### config.mk
export PLATFORM = asap7
export DESIGN_NAME = mac_dot_engine
export DESIGN_NICKNAME = d
export VERILOG_FILES = /design/src/rtl/mac_dot_engine.sv
export SDC_FILE = /design/constraint.sdc
export NUM_CORES = 1
export LEC_CHECK = 0
export BUFFER_PORTS_ARGS = -buffer_cell BUFx2_ASAP7_75t_R
export CAP_MARGIN = 20
export CORE_MARGIN = 1.5
export CORE_UTILIZATION = 45
export CORNER = BC
export CTS_BUF_LIST = BUFx16f_ASAP7_75t_R
export CTS_CLUSTER_DIAMETER = 15
export DETAILED_ROUTE_END_ITERATION = 16
export PLACE_DENSITY_LB_ADDON = 0.1
export SKIP_LAST_GASP = 1
export SLEW_MARGIN = 20
export SYNTH_ARGS = -nofsm -noshare
export SYNTH_HDL_FRONTEND = slang
export SYNTH_SLANG_ARGS = --single-unit
### constraint.sdc
# times in ps, capacitances in fF
create_clock -name clk -period 610 [get_ports clk]
set_clock_uncertainty 20 [all_clocks]
set_input_delay 122 -clock clk [delete_from_list [all_inputs] [get_ports clk]]
set_output_delay 122 -clock clk [all_outputs]
set_load 5 [all_outputs]
### src/rtl/mac_dot_engine.sv
// Pipelined multiply-accumulate dot-product engine over framed operand streams.
// Latency: beat sampled at edge k is accumulated at edge k+1; result pulse follows (2 cycles).
// Backpressure: none; a beat is accepted on every cycle in_valid is high.
//
// Ports:
//   clk, rst                 single clock, synchronous active-high reset
//   in_valid/in_first/in_last, a, b
//                            operand beat and its vector framing
//   out_valid                one-cycle pulse per completed vector
//   out_acc/out_ovf/out_count
//                            dot product, sticky overflow, term count (held until next result)
//   busy                     vector open or a beat waiting in stage 1
module mac_dot_engine #(
  parameter int DATA_W   = 4,
  parameter int ACC_W    = 16,
  parameter int SIGNED   = 0,
  parameter int SATURATE = 1,
  parameter int CNT_W    = 8
) (
  input  logic              clk,
  input  logic              rst,
  input  logic              in_valid,
  input  logic              in_first,
  input  logic              in_last,
  input  logic [DATA_W-1:0] a,
  input  logic [DATA_W-1:0] b,
  output logic              out_valid,
  output logic [ACC_W-1:0]  out_acc,
  output logic              out_ovf,
  output logic [CNT_W-1:0]  out_count,
  output logic              busy
);

  localparam int PW  = 2 * DATA_W;
  localparam bit SGN = (SIGNED != 0);
  localparam bit SAT = (SATURATE != 0);

  // Stage 1 registers
  logic              s1_valid;
  logic              s1_first;
  logic              s1_last;
  logic [DATA_W-1:0] s1_a;
  logic [DATA_W-1:0] s1_b;

  // Stage 2 state
  logic [ACC_W-1:0]  acc;
  logic              ovf_sticky;
  logic [CNT_W-1:0]  cnt;
  logic              vec_open;

  // Stage 2 datapath
  logic [PW-1:0]     a_ext;
  logic [PW-1:0]     b_ext;
  logic [PW-1:0]     prod;
  logic [ACC_W:0]    prod_x;
  logic [ACC_W:0]    base_x;
  logic [ACC_W:0]    sum;
  logic              ovf_now;
  logic [ACC_W-1:0]  sat_val;
  logic [ACC_W-1:0]  acc_nxt;
  logic              ovf_nxt;
  logic [CNT_W-1:0]  cnt_nxt;

  always_comb begin
    // Extending operands to the full product width before multiplying makes the
    // low PW bits of the product correct for both signed and unsigned operands.
    a_ext   = {{DATA_W{SGN & s1_a[DATA_W-1]}}, s1_a};
    b_ext   = {{DATA_W{SGN & s1_b[DATA_W-1]}}, s1_b};
    prod    = a_ext * b_ext;
    prod_x  = {{(ACC_W + 1 - PW){SGN & prod[PW-1]}}, prod};
    base_x  = s1_first ? '0 : {SGN & acc[ACC_W-1], acc};
    sum     = base_x + prod_x;

    // Both addends lie inside the ACC_W range, so one guard bit is enough:
    // unsigned overflow is a carry out, signed overflow is the guard bit
    // disagreeing with the result sign.
    ovf_now = SGN ? (sum[ACC_W] ^ sum[ACC_W-1]) : sum[ACC_W];

    if (!SGN)
      sat_val = '1;
    else if (sum[ACC_W])
      sat_val = {1'b1, {(ACC_W-1){1'b0}}};
    else
      sat_val = {1'b0, {(ACC_W-1){1'b1}}};

    acc_nxt = (ovf_now && SAT) ? sat_val : sum[ACC_W-1:0];
    ovf_nxt = ovf_now | (~s1_first & ovf_sticky);

    if (s1_first)
      cnt_nxt = CNT_W'(1);
    else if (&cnt)
      cnt_nxt = cnt;
    else
      cnt_nxt = cnt + CNT_W'(1);
  end

  always_ff @(posedge clk) begin
    if (rst) begin
      s1_valid   <= 1'b0;
      s1_first   <= 1'b0;
      s1_last    <= 1'b0;
      s1_a       <= '0;
      s1_b       <= '0;
      acc        <= '0;
      ovf_sticky <= 1'b0;
      cnt        <= '0;
      vec_open   <= 1'b0;
      out_valid  <= 1'b0;
      out_acc    <= '0;
      out_ovf    <= 1'b0;
      out_count  <= '0;
    end else begin
      s1_valid  <= in_valid;
      s1_first  <= in_first;
      s1_last   <= in_last;
      s1_a      <= a;
      s1_b      <= b;
      out_valid <= s1_valid & s1_last;
      if (s1_valid) begin
        acc        <= acc_nxt;
        ovf_sticky <= ovf_nxt;
        cnt        <= cnt_nxt;
        // A vector only counts as open once a first beat has been seen.
        vec_open   <= ~s1_last & (s1_first | vec_open);
        if (s1_last) begin
          out_acc   <= acc_nxt;
          out_ovf   <= ovf_nxt;
          out_count <= cnt_nxt;
        end
      end
    end
  end

  assign busy = vec_open | s1_valid;

endmodule

# Word-level counts from Yosys, hierarchy flattened
# Cells that the tools add are included.
[word_totals]
reg_bits = 63
latchBits = 0
ramBits = 0
mem_bits_ro = 0
inputBits = 13
wordCells = 30
memories = 0
[classes]
add_sub_neg = 2
n_mul = 1
div = 0
n_lt_le_gt_ge = 0
eq_ne = 0
shifts = 0
mux = 4
bitwise_logic = 8
reduce_logical = 2
[op_table]
columns = ["cell", "n"]
rows = [
  ["$mux W16", 2],
  ["$add A16 B8 Y17", 1],
  ["$mux W8", 2],
  ["$add A8 B1 Y8 const B", 1],
  ["$mul A4 B4 Y8", 1],
  ["$reduce_and A8 Y1", 1],
  ["$and A1 B1 Y1", 3],
  ["$or A1 B1 Y1", 3],
  ["$not A1 Y1", 2],
  ["$reduce_and A2 Y1", 1],
]

# Logic depth before layout (Yosys ltp)
# Gate-level depths: netlist (run 1).
[depth]
depth_word = 3
ltp_mapped = 19
depth_no_buf = 17

# Worst setup path after synthesis (run 1)
# Ideal clock, no wire load.
[synth_timing]
path_type = "register to register"
from = "register s1_a[1]"
to = "register acc[11]"
setup_ps = 15.2
arrival_time_ps = 437.6
required_ps = 574.8
setup_slack_ps = 137.2
stages_incl_launch_ff = 19
synth_period_minus_slack_ps = 472.8
cell_sequence = "DFFHQNx1 NOR2x1 XNOR2x2 OR3x1 INVx1 NOR2x1 FAx1 FAx1 INVx1 FAx1 INVx1 MAJx2 MAJx2 MAJx2 MAJx2 OAI21x1 BUFx4f AO21x1 OA211x2"
[synth_between]
elab_chain_cells = 3
[synth_lines]
columns = ["item", "line", "text"]
rows = [
  ["from (decl)", "42", "logic [DATA_W-1:0] s1_a;"],
  ["from (signal assigned)", "102", "s1_a <= '0;"],
  ["from (signal assigned)", "116", "s1_a <= a;"],
  ["$mul A4 B4 Y8", "69", "prod = a_ext * b_ext;"],
  ["$add A16 B8 Y17", "72", "sum = base_x + prod_x;"],
  ["$mux W16", "86", "acc_nxt = (ovf_now && SAT) ? sat_val : sum[ACC_W-1:0];"],
  ["to (signal assigned)", "120", "acc <= acc_nxt;"],
  ["to (decl)", "46", "logic [ACC_W-1:0] acc;"],
]
# Every way passes these cells.
# A chain may end at the register's enable or synchronous reset.

# Final worst setup path (run 1)
[layout_timing]
from = "register s1_a[1]"
to = "register out_acc[14]"
[layout_between]
elab_chain_cells = 3
[layout_lines]
columns = ["item", "line", "text"]
rows = [
  ["$mul A4 B4 Y8", "69", ""],
  ["$add A16 B8 Y17", "72", ""],
  ["$mux W16", "86", ""],
  ["to (signal assigned)", "126", "out_acc <= acc_nxt;"],
  ["to (decl)", "28", "output logic [ACC_W-1:0] out_acc,"],
]
# Every way passes these cells.

==> results of run 1 <==
==> per-stage QoR <==
stage	std cells	cell area (sq um)
final	511	58.8
after global routing	511	58.8
after floorplan	399	52.1
after global placement	496	55.5
after detailed placement	496	55.5
after CTS	511	58.8
==> cells by family (layout without fill, tap and decap cells) <==
group / count (synthesis) / count (layout) / synth area share [%]
compound gates: 96 / 96 / 22.2
xor+xnor: 21 / 21 / 6.52
fa+ha+maj: 16 / 16 / 5.29
buf+inv: 74 / 108 / 7.94
flops: 63 / 63 / 35.2
simple gates: 129 / 129 / 22.8
==> flip-flops by register name (all words and copies together), names as in the netlist, 4 cells and up <==
| register | cells |
|---|---|
| out_count | 8 |
| acc | 16 |
| s1_a | 4 |
| out_acc | 16 |
| cnt | 8 |
| s1_b | 4 |
==> area by class of cell <==
| type | instances | area share (%) |
|---|---|---|
| inverters | 52 | 3.87 |
| clock inverters | 6 | 0.620 |
| flip-flops and latches | 63 | 31.2 |
| clock buffers | 9 | 4.91 |
| repair buffers | 41 | 5.13 |
| multi-input cells | 262 | 50.4 |
| well taps | 78 | 3.87 |
==> placed cells by master (no fill, tap or decap), types with 8 or more instances in the layout <==
cell type	instances
BUFx2	39
NOR2x1	34
OR2x2	11
OA211x2	16
AND2x2	16
OR3x1	15
DFFHQNx1	63
AO22x1	16
OAI21x1	13
NAND2x1	24
BUFx16f	9
XNOR2x2	12
AO21x1	16
OAI22x1	8
INVx1	52
FAx1	9
==> critical path, delay by kind of cell (launching register included) <==
kind	cells	cell delay (ps)
AND/OR/NAND/NOR	3	58
adder cells (fa/ha/maj)	7	204
buffers and inverters	3	43
AO/OA/AOI/OAI	3	93
flip-flops	1	48
XOR/XNOR	1	30
==> how the worst max path moves through the flow <==
stage	startpoint	endpoint	cells after the start
2_1_floorplan	s1_a[1]	acc[11]	18
3_3_place_gp	s1_a[1]	out_acc[14]	17
3_5_place_dp	s1_a[1]	out_acc[14]	17
4_1_cts	s1_a[1]	out_acc[14]	17
5_1_grt	s1_b[2]	out_acc[14]	15
6_report	s1_a[1]	out_acc[14]	17
==> report_power, final <==
group / switching [mW] / leakage [nW] / total (mW) / internal (mW)
sequential: 0.00724 / 10.3 / 0.170 / 0.163
clock: 0.0742 / 3.15 / 0.211 / 0.137
combinational: 0.0241 / 24.5 / 0.0471 / 0.0230
==> metal layers <==
| layer | global-route usage, % | vias to the layer above |
|---|---|---|
| M4 | 2.22 | 29 |
| M1 | - | 1399 |
| M6 | 0 | 0 |
| M7 | 0 | - |
| M5 | 2.25 | 0 |
| M3 | 9.86 | 158 |
| M2 | 17.1 | 1888 |
==> summary.md, run 1 <==
| Metric | Value |
|---|---|
| Post-CTS Resized | `0` |
| WL M2 | `between 400 and 500 um` |
| Vias in the first global route | `3164` |
| DRT iter0 DRCs | `between 60 and 70` |
| Die W | `approximately 14 um` |
| Hold Crit Class | `flop to flop` |
| Hold Path End | `out_count[6]` |
| CP max-delay cell | `FAx1` |
| Ys flop type | `DFFHQNx1` |
| First-pass GRT wire length | `between 1.5 and 2 mm` |
| Hold path cells | `1` |
| Synth Register Bits | `63` |
| CTS Buf Count | `9` |
| CP most frequent cell | `MAJx2` |
| Detail Route Antenna Nets | `0` |
| Post-synth top area share | `35.2%` |
| Final WS setup | `approximately 100 ps` |
| CTS Buffer Depth | `2` |
| Layout area overhead | `12.8%` |
| Total gr overflow | `0` |
| Crit-path max FO | `15` |
| Hpwl dp | `701 um` |
| Storage element area | `~18 sq um` |
| R2R Setup Slk | `roughly 100 ps` |
| Nets | `around 450` |
| Syn nets | `~420` |
| Crit Path Category | `flop to flop` |
| Final hold vios | `0` |
| Syn. warnings | `1` |
| Starting Density | `between 40% and 50%` |
| Slew Viols, Final | `0` |
| Final setup viols | `0` |
| Routed WL | `~950 um` |
| Clock root cell | `BUFx16f` |
| Fin crit share | `between 80% and 90%` |
| CP max stage delay | `58 ps` |
| Max Used Layer | `M5` |
| Clock sink count | `between 60 and 70` |
| Count leader, synth | `DFFHQNx1` |
| Setup TNS | `0 ps` |
| Worst Setup End Kind | `flop` |
| CP Launch Type | `flop` |
| Worst-path cell chain | `NOR2x1, XNOR2x2, OR3x1, INVx1, NOR2x1, FAx1, FAx1, INVx1, FAx1, INVx1, MAJx2, MAJx2, MAJx2, MAJx2, OAI21x1, AOI211x1, OAI22x1` |
| Data arrival, critical path | `a little over 500 ps` |
| Final core utilization | `around half` |
| Area of the multi-input gates | `a little under 30 sq um` |
| Post-synthesis cell area | `approximately 52 sq um` |
| Post-synthesis cell type count | `38` |
| Status | `finished clean` |
| Die area | `189 sq um` |
| Clock Pin Slew Worst Setup and Hold Paths | `a little over 8 ps` |
| Post-synthesis sequential area ratio | `35.2%` |
| Reg-to-reg endpoint | `out_acc[14]` |
| DR vias | `~3500` |
| Synth top area cells | `DFFHQNx1 35%, NOR2x1 5.7%, INVx1 4.4%` |
| Average size of a mapped cell | `0.131 sq um` |
| Cell type with the largest total area after synthesis | `DFFHQNx1` |
| Worst rel slew slack | `between 20 and 30%` |
| Wire length on M4 | `~83 um` |
| Worst slack at placement | `about 100 ps` |
| Hold_sp | `out_count[6]` |
| VDD IR max | `3.39 mV` |
| ANT cells | `0` |
| Cell row count | `39` |
| Tightest Pin Transition | `~230 ps` |
| CTS tree | `done` |
| Number of I/O pins | `40` |
| First-pass DRT Iterations | `4` |
| Die H | `between 10 and 15 um` |
| Post-CTS Hold Buffers | `0` |
| LEAKAGE | `approximately 38 nW` |
| Post-CTS Setup Bufs | `0` |
| Core area | `approximately 110 sq um` |
| DR WL M3 | `384 um` |
| DRC errors left | `0` |
| Fill cell count | `approximately 600` |
| Largest net degree at the start of global routing | `38` |
| H-tree levels | `3` |
| Input/output buffers | `39` |
| Asr flop ratio synth | `0%` |
| RD Place Congestion | `around 0.53` |
| Vias per cell | `between 6 and 7` |
| GRT Total Usage | `6.33%` |
| Hold slack | `15.7 ps` |
| Synth top cells by count | `63 x DFFHQNx1, 52 x INVx1, 34 x NOR2x1, 24 x NAND2x1, 18 x BUFx2` |
| Share of cells above drive strength 1 | `32.1%` |
| Max Freq | `1950 MHz` |
| CP Data Required Time | `approximately 610 ps` |
| Final Critical Period | `512 ps` |
| Length in cells of the worst reg-to-reg path | `17` |
| R2r startpoint | `s1_a[1]` |
| RSZ-0062 raised after global routing | `false` |
| Tot Pwr | `approximately 0.43 mW` |
| Post-Synthesis Cells | `approximately 400` |
| Max cap viols | `0` |
| Wire per inst | `around 1.9 um` |
| Clock latency on the worst-skew pair | `about 37 ps` |
| Power Dens Cells | `between 7000 and 8000 nW/um^2` |
Power figures use the tool's default switching activity.
==> run 2: changes to the inputs <==
- clock period: 610 -> 461 ps (I/O delays scaled with it)
==> run 2 against run 1 <==
  * Cell area is 5.0% higher
  * Critical path depth grew 2
  * Global-route usage increased by 0.16 points
  * Power grew 44%
  * Sequential power increased by 30%
  * Sequential cell count unchanged
  * Fmax up 12%
  * Core utilization increased by 2.6 points
  * Setup slack got worse by 95 ps
  * Die area did not move
  * Critical path type unchanged
  * Critical endpoint is now acc[11]
==> summary.md, run 2 (synthesis results as in run 1) <==
| Metric | Value |
|---|---|
| Slew Viols, Final | `0` |
| Data arrival, critical path | `~460 ps` |
| ANT cells | `0` |
| Die area | `~190 sq um` |
| Commonest cells after routing, fill and taps aside | `63 x DFFHQNx1, 51 x INVx1, 39 x BUFx2, 33 x NOR2x1, 28 x BUFx3` |
| CP bufs+invs | `5` |
| Routed WL | `973 um` |
| Die W | `13.8 um` |
| Clock sink count | `between 60 and 70` |
| H-tree levels | `3` |
| Worst-path cell chain | `BUFx3, NOR2x2, XNOR2x2, OR3x1, INVx2, NOR2x1, FAx1, FAx1, INVx1, FAx1, INVx1, MAJx2, MAJx2, MAJx2, MAJx2, OAI21x1, BUFx3, AO21x1, OA211x2` |
| CTS Buffer Depth | `2` |
| CP most frequent cell | `MAJx2` |
| Cell row count | `39` |
| Vias in the first global route | `roughly 3300` |
| CTS Buf Count | `9` |
| CP Launch Type | `flop` |
| Length in cells of the worst reg-to-reg path | `19` |
| Hold Crit Class | `flop to flop` |
| Hpwl dp | `~740 um` |
| GRT Total Usage | `6.48%` |
| Clock root cell | `BUFx16f` |
| Wire per inst | `about 1.8 um` |
| Worst Setup End Kind | `flop` |
| CP max stage delay | `~46 ps` |
| Layout area overhead | `18.5%` |
| Input/output buffers | `39` |
| Power Dens Cells | `~10000 nW/um^2` |
| Fin crit share | `around 99%` |
| Worst slack at placement | `-6.62 ps` |
| RSZ-0062 raised after global routing | `true` |
| Final Critical Period | `~460 ps` |
| DRT iter0 DRCs | `84` |
| Status | `finished clean` |
| Nets | `477` |
| Final setup viols | `0` |
| Tightest Pin Transition | `137 ps` |
| Largest net degree at the start of global routing | `38` |
| Clock Pin Slew Worst Setup and Hold Paths | `around 9 ps` |
| Core area | `113 sq um` |
| Tot Pwr | `about 0.6 mW` |
| Crit-path max FO | `7` |
| RD Place Congestion | `~0.54` |
| Share of cells above drive strength 1 | `a little over a third` |
| CP delay by family, top | `adder cells` |
| CP max-delay cell | `FAx1` |
| Final hold vios | `0` |
| Number of I/O pins | `40` |
| Vias per cell | `roughly 6.6` |
| Hold path cells | `1` |
| Crit Path Category | `flop to flop` |
| Max cap viols | `0` |
| CTS tree | `done` |
| Die H | `around 14 um` |
| Max Freq | `around 2200 MHz` |
| Clock latency on the worst-skew pair | `38 ps` |
| DRC errors left | `0` |
| First-pass DRT Iterations | `3` |
| Total gr overflow | `0` |
| DR vias | `roughly 3600` |
| First-pass GRT wire length | `1.60 mm` |
| Final WS setup | `between 2 and 2.5 ps` |
| Largest regs | `acc x16, out_acc x16` |
| Most common cell after layout, fill and taps aside | `DFFHQNx1` |
| LEAKAGE | `between 40 and 50 nW` |
| VDD IR max | `roughly 5.4 mV` |
| CP Data Required Time | `467 ps` |
| Post-CTS Hold Buffers | `0` |
| Detail Route Antenna Nets | `0` |
| Starting Density | `46.1%` |
| Worst rel slew slack | `between 50 and 60%` |
| CP Depth | `19` |
==> run 2: cell types whose count changed in the layout (fill, tap and decap cells not counted), sizes merged <==
cell	delta
BUF	+28
INV	-1
==> run 2: layer usage <==
metal / wire length, um / track usage [%] / vias to the layer above
M6: 0 / 0 / 0
M5: 19 / 1.94 / 0
M7: 0 / 0 / -
M1: - / - / 1453
M3: 414 / 10.8 / 148
M4: 82 / 2.89 / 17
M2: 457 / 16.4 / 1954
==> run 2: worst paths after layout <==
| path | start | end | slack (ps) |
|---|---|---|---|
| worst min register to register | out_acc[13] | out_acc[13] | 16 |
| worst max-delay path | s1_a[0] | acc[11] | 2 |
| worst max register to register | s1_a[0] | acc[11] | 2 |
| worst min-delay path | out_acc[13] | out_acc[13] | 16 |
==> run 2: where the power goes <==
part           total [mW]  switching [mW]  internal [mW]
sequential          0.221         0.00609          0.215
clock               0.322           0.103          0.220
combinational      0.0714          0.0368         0.0345
total               0.615           0.146          0.469
==> run 2: what timing repair did <==
| item | 4_1_cts | 5_1_grt |
|---|---|---|
| pin swaps | 1 | 7 |
| setup buffers | 1 | 3 |
| resized for setup | 0 | 1 |
| endpoints found under the setup margin | 13 | 26 |
==> run 2: final cells by class <==
type	count	area, sq um
fill	582	51.4
tap	78	2.27
clock inverter	5	0.321
clock buffer	11	3.53
multi-input combinational	262	29.7
inverter	52	2.29
sequential	63	18.4
timing repair buffer	67	5.29
==> run 2: per-stage QoR <==
| step | cell area, sq um | cells | hold slack [ps] | setup TNS (ps) | util, % |
|---|---|---|---|---|---|
| CTS | 61.4 | 535 | 15.8 | 0 | 54.3 |
| global placement | 57.5 | 518 | 15.1 | -4.98 | 50.8 |
| finish | 61.7 | 538 | 15.9 | 0 | 54.6 |
| floorplan | 52.2 | 399 | 14.4 | 0 | - |
| global route | 61.7 | 538 | 17.0 | -180 | 54.6 |
| detailed placement | 57.5 | 518 | 15.4 | -50.1 | 50.8 |
==> run 3: changes to the inputs <==
- CORE_UTILIZATION: 45 -> 54
==> run 3 against run 2 <==
  * Sequential share of layout area increased by 0.28 points
  * Via count increased by 0.14%
  * Die area decreased by 13%
  * Core utilization increased by 12 points
  * Sequential cell count unchanged
  * Cell area decreased by 0.92%
==> summary.md, run 3 (synthesis results as in run 1) <==
| Metric | Value |
|---|---|
| CP Launch Type | `flop` |
| DRC errors left | `0` |
| Hpwl dp | `a little over 700 um` |
| Worst rel slew slack | `a little under 60%` |
| RD Place Congestion | `0.541` |
| Post-CTS Hold Buffers | `0` |
| CP max stage delay | `50 ps` |
| Power Dens Cells | `~9800 nW/um^2` |
| First-pass DRT Iterations | `2` |
| Max cap viols | `0` |
| CP most frequent cell | `MAJx2` |
| Die H | `12.8 um` |
| Fin crit share | `98.8%` |
| Die area | `between 150 and 200 sq um` |
| Routed WL | `roughly 970 um` |
| Cell row count | `35` |
| Hold slack | `16.0 ps` |
| Final hold vios | `0` |
| Detail Route Antenna Nets | `0` |
| Layout area overhead | `17.4%` |
| Starting Density | `between 50% and 60%` |
| Clock sink count | `63` |
| Worst-path cell chain | `NOR2x1, XNOR2x2, OR3x1, INVx2, NOR2x1, FAx1, FAx1, INVx1, FAx1, INVx1, MAJx2, MAJx2, MAJx2, MAJx2, OAI21x1, BUFx3, AO21x1, OA211x2` |
| Final WS setup | `around 5.8 ps` |
| Crit Path Category | `flop to flop` |
| Vias per cell | `between 6 and 7` |
| H-tree levels | `3` |
| Commonest cells after routing, fill and taps aside | `63 x DFFHQNx1, 52 x INVx1, 39 x BUFx2, 34 x NOR2x1` |
| Max Freq | `around 2200 MHz` |
| VDD IR max | `around 3.2 mV` |
| Clock root cell | `BUFx16f` |
| Hold Crit Class | `flop to flop` |
| Worst slack at placement | `-1.13 ps` |
| Input/output buffers | `39` |
| Most common cell after layout, fill and taps aside | `DFFHQNx1` |
| Nets | `475` |
| CP delay by family, top | `adder cells` |
| Clock Pin Slew Worst Setup and Hold Paths | `approximately 8.6 ps` |
| CP max-delay cell | `FAx1` |
| CTS Buf Count | `9` |
| Tot Pwr | `about 0.6 mW` |
| Core area | `between 90 and 100 sq um` |
| ANT cells | `0` |
| Status | `finished clean` |
| DR vias | `3577` |
| Wire per inst | `about 1.8 um` |
| Largest net degree at the start of global routing | `38` |
| RSZ-0062 raised after global routing | `true` |
| Total gr overflow | `0` |
| GRT Total Usage | `under 10%` |
| First-pass GRT wire length | `roughly 1.6 mm` |
| Clock latency on the worst-skew pair | `just under 40 ps` |
| Vias in the first global route | `about 3300` |
| CTS Buffer Depth | `2` |
| Share of cells above drive strength 1 | `between 30% and 40%` |
| Crit-path max FO | `6` |
| Final Critical Period | `455 ps` |
| CP Data Required Time | `around 470 ps` |
| Final setup viols | `0` |
| Slew Viols, Final | `0` |
| DRT iter0 DRCs | `186` |
| LEAKAGE | `slightly above 40 nW` |
| Data arrival, critical path | `between 400 and 500 ps` |
| Number of I/O pins | `40` |
| CTS tree | `done` |
| Worst Setup End Kind | `flop` |
| Tightest Pin Transition | `between 100 and 150 ps` |
| Largest regs | `acc x16, out_acc x16` |
| Die W | `between 10 and 15 um` |
| CP bufs+invs | `4` |
-- run 3: changes by cell type in the layout (fill, tap and decap cells not counted) --
cell / previous run / this run
BUFx3: 28 / 24
BUFx6f: 0 / 2
AO22x1: 16 / 15
AO22x2: 1 / 2
BUFx16f: 11 / 10
INVx1: 51 / 52
INVx2: 4 / 3
INVx5: 0 / 1
NOR2x1: 33 / 34
NOR2x2: 1 / 0
-- run 3: worst paths after layout --
check / startpoint / end / slack, ps / cells after the start
worst max-delay path: s1_a[1] / acc[4] / 6 / 18
worst min-delay path: out_count[3] / out_count[3] / 16 / 1
worst max register to register: s1_a[1] / acc[4] / 6 / 18
worst min register to register: out_count[3] / out_count[3] / 16 / 1
-- run 3: report_power, final --
part | switching (mW) | total (mW) | internal [mW]
Sequential | 0.00662 | 0.221 | 0.215
Combinational | 0.0362 | 0.0705 | 0.0342
Clock | 0.104 | 0.306 | 0.202
-- run 3: timing repair --
action,in CTS,in global routing
resized for setup,0,2
setup buffers,0,7
setup endpoints to repair,0,27
-- run 3: worst reg2reg max path, stage by stage, from the launching register on --
cell,delay [ps]
DFFHQNx1,45
NOR2x1,15
XNOR2x2,28
OR3x1,23
INVx2,8
NOR2x1,10
FAx1,50
FAx1,24
INVx1,18
FAx1,23
INVx1,12
MAJx2,22
MAJx2,22
MAJx2,22
MAJx2,24
OAI21x1,19
BUFx3,22
AO21x1,17
OA211x2,20
-- run 3: cell type report --
| class | count | area, sq um |
|---|---|---|
| inverters | 52 | 2.29 |
| clock buffers | 10 | 3.21 |
| clock inverters | 6 | 0.408 |
| fillers | 481 | 31.2 |
| flip-flops and latches | 63 | 18.4 |
| repair buffers | 65 | 5.23 |
| well taps | 70 | 2.04 |
| multi-input cells | 262 | 29.6 |
-- run 3: stage by stage --
| step | cell area (sq um) | util (%) | TNS [ps] | std cells |
|---|---|---|---|---|
| 3_5_place_dp | 56.8 | 61.5 | -1.79 | 504 |
| 4_1_cts | 60.5 | 65.5 | 0 | 520 |
| 5_1_grt | 61.2 | 66.2 | -247 | 528 |
| 6_report | 61.2 | 66.2 | 0 | 528 |
| 3_3_place_gp | 56.8 | 61.5 | 0 | 504 |
| 2_1_floorplan | 52.2 | - | 0 | 399 |
-- run 3: metal layers --
layer | vias to the layer above | routed length (um) | track usage, %
M4 | 21 | 86 | 2.52
M5 | 0 | 21 | 2.14
M3 | 176 | 432 | 12.9
M1 | 1448 | - | -
M6 | 0 | 0 | 0
M7 | - | 0 | 0
M2 | 1932 | 424 | 18.5
